`src/rtl/prog_clk_divider.sv`:
```
// ---------------------------------------------------------------------------
// prog_clk_divider
// Runtime-reconfigurable clock / strobe generator. A counter runs 0..div_a
// (a period of div_a+1 cycles) and drives one of three output shapes:
//   mode 0/3 : toggle on every wrap (divided clock, 50% duty)
//   mode 1   : one-cycle pulse on every wrap
//   mode 2   : high for high_a cycles, then low for the rest of the period
// New settings are captured into a shadow on LOAD and only become active at
// a period boundary (or immediately on an idle edge while EN is low), so the
// output never shows a truncated or glitched period.
//
// Ports:
//   CLK      in   system clock, rising edge
//   RST      in   asynchronous, active-high reset
//   EN       in   run enable; low stops and clears counter/outputs
//   DIV      in   requested divisor (period = DIV+1 cycles)
//   HIGH     in   requested high-count for duty mode
//   MODE     in   requested output mode
//   LOAD     in   one-cycle capture strobe for DIV/HIGH/MODE
//   OUT_CLK  out  divided clock / strobe / PWM (registered)
//   TICK     out  one-cycle strobe per counter period (registered)
//   CFG_PEND out  shadow configuration waiting to be applied (registered)
// ---------------------------------------------------------------------------
module prog_clk_divider #(
    parameter int               WIDTH    = 16,
    parameter logic [WIDTH-1:0] DIV_RST  = {WIDTH{1'b0}},
    parameter logic [WIDTH-1:0] HIGH_RST = {WIDTH{1'b0}},
    parameter logic [1:0]       MODE_RST = 2'd0
) (
    input  logic             CLK,
    input  logic             RST,
    input  logic             EN,
    input  logic [WIDTH-1:0] DIV,
    input  logic [WIDTH-1:0] HIGH,
    input  logic [1:0]       MODE,
    input  logic             LOAD,
    output logic             OUT_CLK,
    output logic             TICK,
    output logic             CFG_PEND
);

    localparam logic [WIDTH-1:0] CNT_ZERO = {WIDTH{1'b0}};
    localparam logic [WIDTH-1:0] CNT_ONE  = {{(WIDTH-1){1'b0}}, 1'b1};

    // active configuration
    logic [WIDTH-1:0] div_a_r;
    logic [WIDTH-1:0] high_a_r;
    logic [1:0]       mode_a_r;
    // shadow configuration
    logic [WIDTH-1:0] div_sh_r;
    logic [WIDTH-1:0] high_sh_r;
    logic [1:0]       mode_sh_r;
    logic             pend_r;

    logic [WIDTH-1:0] cnt_r;
    logic             out_r;
    logic             tick_r;

    logic             wrap_s;
    logic             apply_s;
    logic [WIDTH-1:0] cnt_next_s;
    logic [WIDTH-1:0] eff_high_s;
    logic [1:0]       eff_mode_s;
    logic             out_next_s;

    // Period boundary detection, apply decision and next output value.
    always_comb begin
        wrap_s     = (cnt_r == div_a_r);
        cnt_next_s = wrap_s ? CNT_ZERO : (cnt_r + CNT_ONE);

        // While running, a pending config lands on the wrap edge. While
        // stopped, it lands on any edge that is not itself re-loading.
        if (EN) begin
            apply_s = pend_r & wrap_s;
        end else begin
            apply_s = pend_r & ~LOAD;
        end

        // The edge that applies a new config already shapes the output
        // with the new mode/high so the first new period is complete.
        if (apply_s) begin
            eff_high_s = high_sh_r;
            eff_mode_s = mode_sh_r;
        end else begin
            eff_high_s = high_a_r;
            eff_mode_s = mode_a_r;
        end

        if (!EN) begin
            out_next_s = 1'b0;
        end else begin
            case (eff_mode_s)
                2'd1:    out_next_s = wrap_s;
                2'd2:    out_next_s = (cnt_next_s < eff_high_s);
                default: out_next_s = wrap_s ? ~out_r : out_r;
            endcase
        end
    end

    // Counter and registered outputs.
    always_ff @(posedge CLK or posedge RST) begin
        if (RST) begin
            cnt_r  <= CNT_ZERO;
            out_r  <= 1'b0;
            tick_r <= 1'b0;
        end else if (EN) begin
            cnt_r  <= cnt_next_s;
            out_r  <= out_next_s;
            tick_r <= wrap_s;
        end else begin
            cnt_r  <= CNT_ZERO;
            out_r  <= 1'b0;
            tick_r <= 1'b0;
        end
    end

    // Shadow capture, active update and pending flag.
    always_ff @(posedge CLK or posedge RST) begin
        if (RST) begin
            div_a_r   <= DIV_RST;
            high_a_r  <= HIGH_RST;
            mode_a_r  <= MODE_RST;
            div_sh_r  <= DIV_RST;
            high_sh_r <= HIGH_RST;
            mode_sh_r <= MODE_RST;
            pend_r    <= 1'b0;
        end else begin
            // Active takes the shadow as it was before this edge's capture.
            if (apply_s) begin
                div_a_r  <= div_sh_r;
                high_a_r <= high_sh_r;
                mode_a_r <= mode_sh_r;
            end else begin
                div_a_r  <= div_a_r;
                high_a_r <= high_a_r;
                mode_a_r <= mode_a_r;
            end

            if (LOAD) begin
                div_sh_r  <= DIV;
                high_sh_r <= HIGH;
                mode_sh_r <= MODE;
                pend_r    <= 1'b1;
            end else if (apply_s) begin
                pend_r    <= 1'b0;
            end else begin
                pend_r    <= pend_r;
            end
        end
    end

    assign OUT_CLK  = out_r;
    assign TICK     = tick_r;
    assign CFG_PEND = pend_r;

endmodule

```
`config.mk`:
```
export PLATFORM = asap7
export DESIGN_NAME = prog_clk_divider
export DESIGN_NICKNAME = d
export VERILOG_FILES = /design/src/rtl/prog_clk_divider.sv
export SDC_FILE = /design/constraint.sdc
export NUM_CORES = 1
export LEC_CHECK = 0
export ABC_AREA = 0
export BUFFER_PORTS_ARGS = -buffer_cell BUFx2_ASAP7_75t_R
export CAP_MARGIN = 0
export CORE_MARGIN = 1
export CORE_UTILIZATION = 60
export CORNER = TC
export CTS_CLUSTER_SIZE = 12
export DETAILED_ROUTE_END_ITERATION = 12
export GPL_TIMING_DRIVEN = 0
export PLACE_DENSITY = 0.92
export SYNTH_ARGS = -nofsm -noshare
export SYNTH_HDL_FRONTEND = slang
export SYNTH_SLANG_ARGS = --single-unit
```
`constraint.sdc`:
```
# times in ps, capacitances in fF
create_clock -name CLK -period 780 [get_ports CLK]
set_input_delay 156 -clock CLK [delete_from_list [all_inputs] [get_ports CLK]]
set_output_delay 156 -clock CLK [all_outputs]
set_load 0.5 [all_outputs]
```
==> results by group <==
Clock network
  – Root Driver: BUFx4
  – Clock Sinks: 87
  – Worst-Skew Late Latency: between 60 and 70 ps
  – # Post-CTS Setup Buffers: 0
  – TritonCTS buffer count: 9
  – Cts repair resizes: 0
  – Clock tree from TritonCTS: done
  – Clock buffer depth: 2
  – H-tree Lvls: 3
  – Clock transition at path regs: 25 ps
  – Hold Buf Count CTS: 0

Detailed routing
  – Drt wl/cell: 1.98 um
  – DR WL M4: 155 um
  – DR vias/cell: 7.15
  – Iter 0 DRT Violations: 135
  – M3 Routed Length: 704 um
  – First-pass iteration count of the detailed router: 4
  – M2 WL: 425 um
  – Post-route ant nets: 0
  – Wirelength, routed: 1330 um
  – DRC Markers: 0
  – Vias: 4825

Timing
  – Fin. max-slew vios: 0
  – Final setup viols: 0
  – Worst Clk Skew: 4.15 ps
  – Hold WS: 58.7 ps
  – Fin crit period: 532 ps
  – Period utilization: approximately 68%
  – Setup TNS: 0 ps
  – Slew margin rel.: 53.8%
  – RSZ-0062 raised after global routing: no
  – Final Hold Fails: 0
  – Worst Tran Pin Value: 148 ps
  – Max Fclk: ~1900 MHz

Cells and area
  – Share of cells above drive strength 1: 35.7%
  – Design Area, Final: roughly 80 um2
  – Seq. cell area: between 30 and 40 um2
  – # diodes: 0
  – Nets: 631
  – Area growth syn-to-layout: 16.4%
  – Fillers: 518
  – Multi-input logic area: 33.1 um2

Setup path
  – Largest stage delay, worst path: ~89 ps
  – Worst Path Arrival: 594 ps
  – Flop2flop setup slack: 248 ps
  – WP buf/inv: 2
  – Required time worst endpoint: 842 ps
  – Slowest CP cell: DFFASRHQNx1
  – Crit path max fanout: 10
  – Crit. End Element: flop
  – CP delay by family, top: simple AND/OR/NAND/NOR gates
  – Critical-path cell list: XOR2x2, OR4x1, NOR2x1, NAND2x1, BUFx2, BUFx2, NAND3x1, XNOR2x2, OR5x1, AO21x1, AO21x1, OA211x2
  – Setup CP Type: flop to flop
  – Worst Setup Start Kind: flop

Global route
  – Global-route wire length before repair: 2150 um
  – Grt ovf: 0
  – Vias in the first global route: 4461
  – GR Util All Layers: 10.2%
  – Largest net degree at the start of global routing: 49

Power and ir drop
  – Switching share of power: ~30%
  – Register share of total power: 46.8%
  – Peak VDD IR: between 0.0015 and 0.002 V
  – Pwr Density: 3680 mW/mm2
  – Pint: 0.000208 W
  – NetSw: roughly 0.00009 W
  – Leakage: 55.1 nW
  – Clk network pwr share: 29.7%
  – Comb pwr share: between 20% and 30%

Floorplan
  – Die area: 162 um2
  – Initial Utilization: about three fifths
  – Core ar.: 113 um2
  – IO Pins: 41
  – Die Ht: 12.7 um
  – Row cnt: 39
  – Die X: 12.7 um

Yosys
  – Asr flop ratio synth: 100%
  – Compound-Gate Fraction of Synth Area: between 10% and 20%
  – Ranking of synthesized cells by area: DFFASRHQNx1 (48%), NAND2x1 (9.3%), OA21x2 (8.0%), XOR2x2 (5.3%), AND2x2 (3.3%)
  – Post-synthesis area per instance: 0.152 um2
  – Adder-Cell Fraction of Synth Area: less than 1%
  – Predominant post-synthesis flop cell: DFFASRHQNx1
  – Area of the mapped netlist: ~70 um2
  – Area leader, netlist: DFFASRHQNx1
  – Most frequent cells after synthesis: DFFASRHQNx1 (87), NAND2x1 (74), OA21x2 (54)
  – Seq/Total Area, Yosys: roughly 48%
  – XOR/XNOR Fraction of Synth Area: 6.95%
  – Yosys warning total: 1
  – FF+latch count, synth: 87
  – Area share of and/or/nand/nor cells after synthesis: 23.0%
  – Top-area cell type share of the netlist area: between 40% and 50%
  – Most used standard cell by instance count after synthesis: DFFASRHQNx1
  – Largest family of logic cells by synthesized area: simple AND/OR/NAND/NOR gates
  – Post-Synthesis Cells: ~460
  – Cell variety after synth: 34

Flow run
  – Max-cap violations: 0

Place
  – Routability congestion estimate from global placement: between 0.5 and 0.6
  – Post-DP HPWL: 1000 um
  – Dpl cell area: 78.7 um2
  – IO buf count: 40

Status
  – Status: completed

Min path
  – Worst Hold Class: flop to flop
logic make-up after synthesis:
logic type / after synthesis
other: 1
AO/OA/AOI/OAI: 104
buffers and inverters: 55
AND/OR/NAND/NOR: 173
adder cells (fa/ha/maj): 5
flip-flops: 87
XOR/XNOR: 30
layout make-up:
type	count	share of cell area [%]
clock buffer	14	2.30
tap	78	2.82
buffer	23	2.19
sequential	87	40.9
inverter	32	1.77
clock inverter	1	0.108
multi-input combinational	312	41.0
tie	87	4.72
timing repair buffer	41	4.16
stage by stage:
stage	utilization (%)	worst slack, ps	power, W	std cells
2_1_floorplan	-	296	0.000199	541
3_3_place_gp	69.5	261	0.000209	659
4_1_cts	71.6	254	0.000297	675
5_1_grt	71.6	237	0.000305	675
6_report	71.6	248	0.000297	675
3_5_place_dp	69.9	259	0.000211	660
power by group through the flow:
stage / clock network (W) / logic, W / registers (W)
6_report: 0.0000882 / 0.0000700 / 0.000139
3_3_place_gp: 0 / 0.0000667 / 0.000142
2_1_floorplan: 0 / 0.0000589 / 0.000140
4_1_cts: 0.0000884 / 0.0000694 / 0.000139
5_1_grt: 0.0000919 / 0.0000733 / 0.000140
3_5_place_dp: 0 / 0.0000690 / 0.000142
state kept, by name, indices dropped and copies added (netlist names):
register	flops
high_a_r	16
TICK	1
div_a_r	16
mode_a_r	2
div_sh_r	16
OUT_CLK	1
mode_sh_r	2
cnt_r	16
CFG_PEND	1
high_sh_r	16
final timing paths:
| path | startpoint | to | cells after the start |
|---|---|---|---|
| max in group asynchronous | RST | cnt_r[1]$_DFF_PP0_ | 3 |
| max | cnt_r[1]$_DFF_PP0_ | OUT_CLK$_DFFE_PP0P_ | 12 |
| max reg2reg | cnt_r[1]$_DFF_PP0_ | OUT_CLK$_DFFE_PP0P_ | 12 |
| min in group asynchronous | RST | div_sh_r[11]$_DFFE_PP0P_ | 2 |
| min reg2reg | high_a_r[12]$_DFF_PP0_ | high_a_r[12]$_DFF_PP0_ | 1 |
| min | high_a_r[12]$_DFF_PP0_ | high_a_r[12]$_DFF_PP0_ | 1 |
layout by cell type (no fill, tap or decap), types with 8 or more instances in the layout:
master,count
NOR2x1,11
DFFASRHQNx1,87
BUFx4,9
TIEHIx1,87
AND3x1,17
NAND2x1,74
INVx1,31
OR4x1,11
OR3x1,11
XOR2x2,23
AND2x2,26
AO32x1,8
OA21x2,54
BUFx2,61
AO21x1,13
routing by layer:
layer / part of all wire (%) / vias to the layer above / global-route usage, %
M2: 32 / 2636 / 23.0
M3: 53 / 395 / 21.4
M5: 3.7 / 0 / 3.64
M7: 0 / - / 0
M4: 12 / 57 / 1.85
M6: 0 / 0 / 0
M1: - / 1737 / -
No activity file was read; power rests on OpenSTA's default activity.
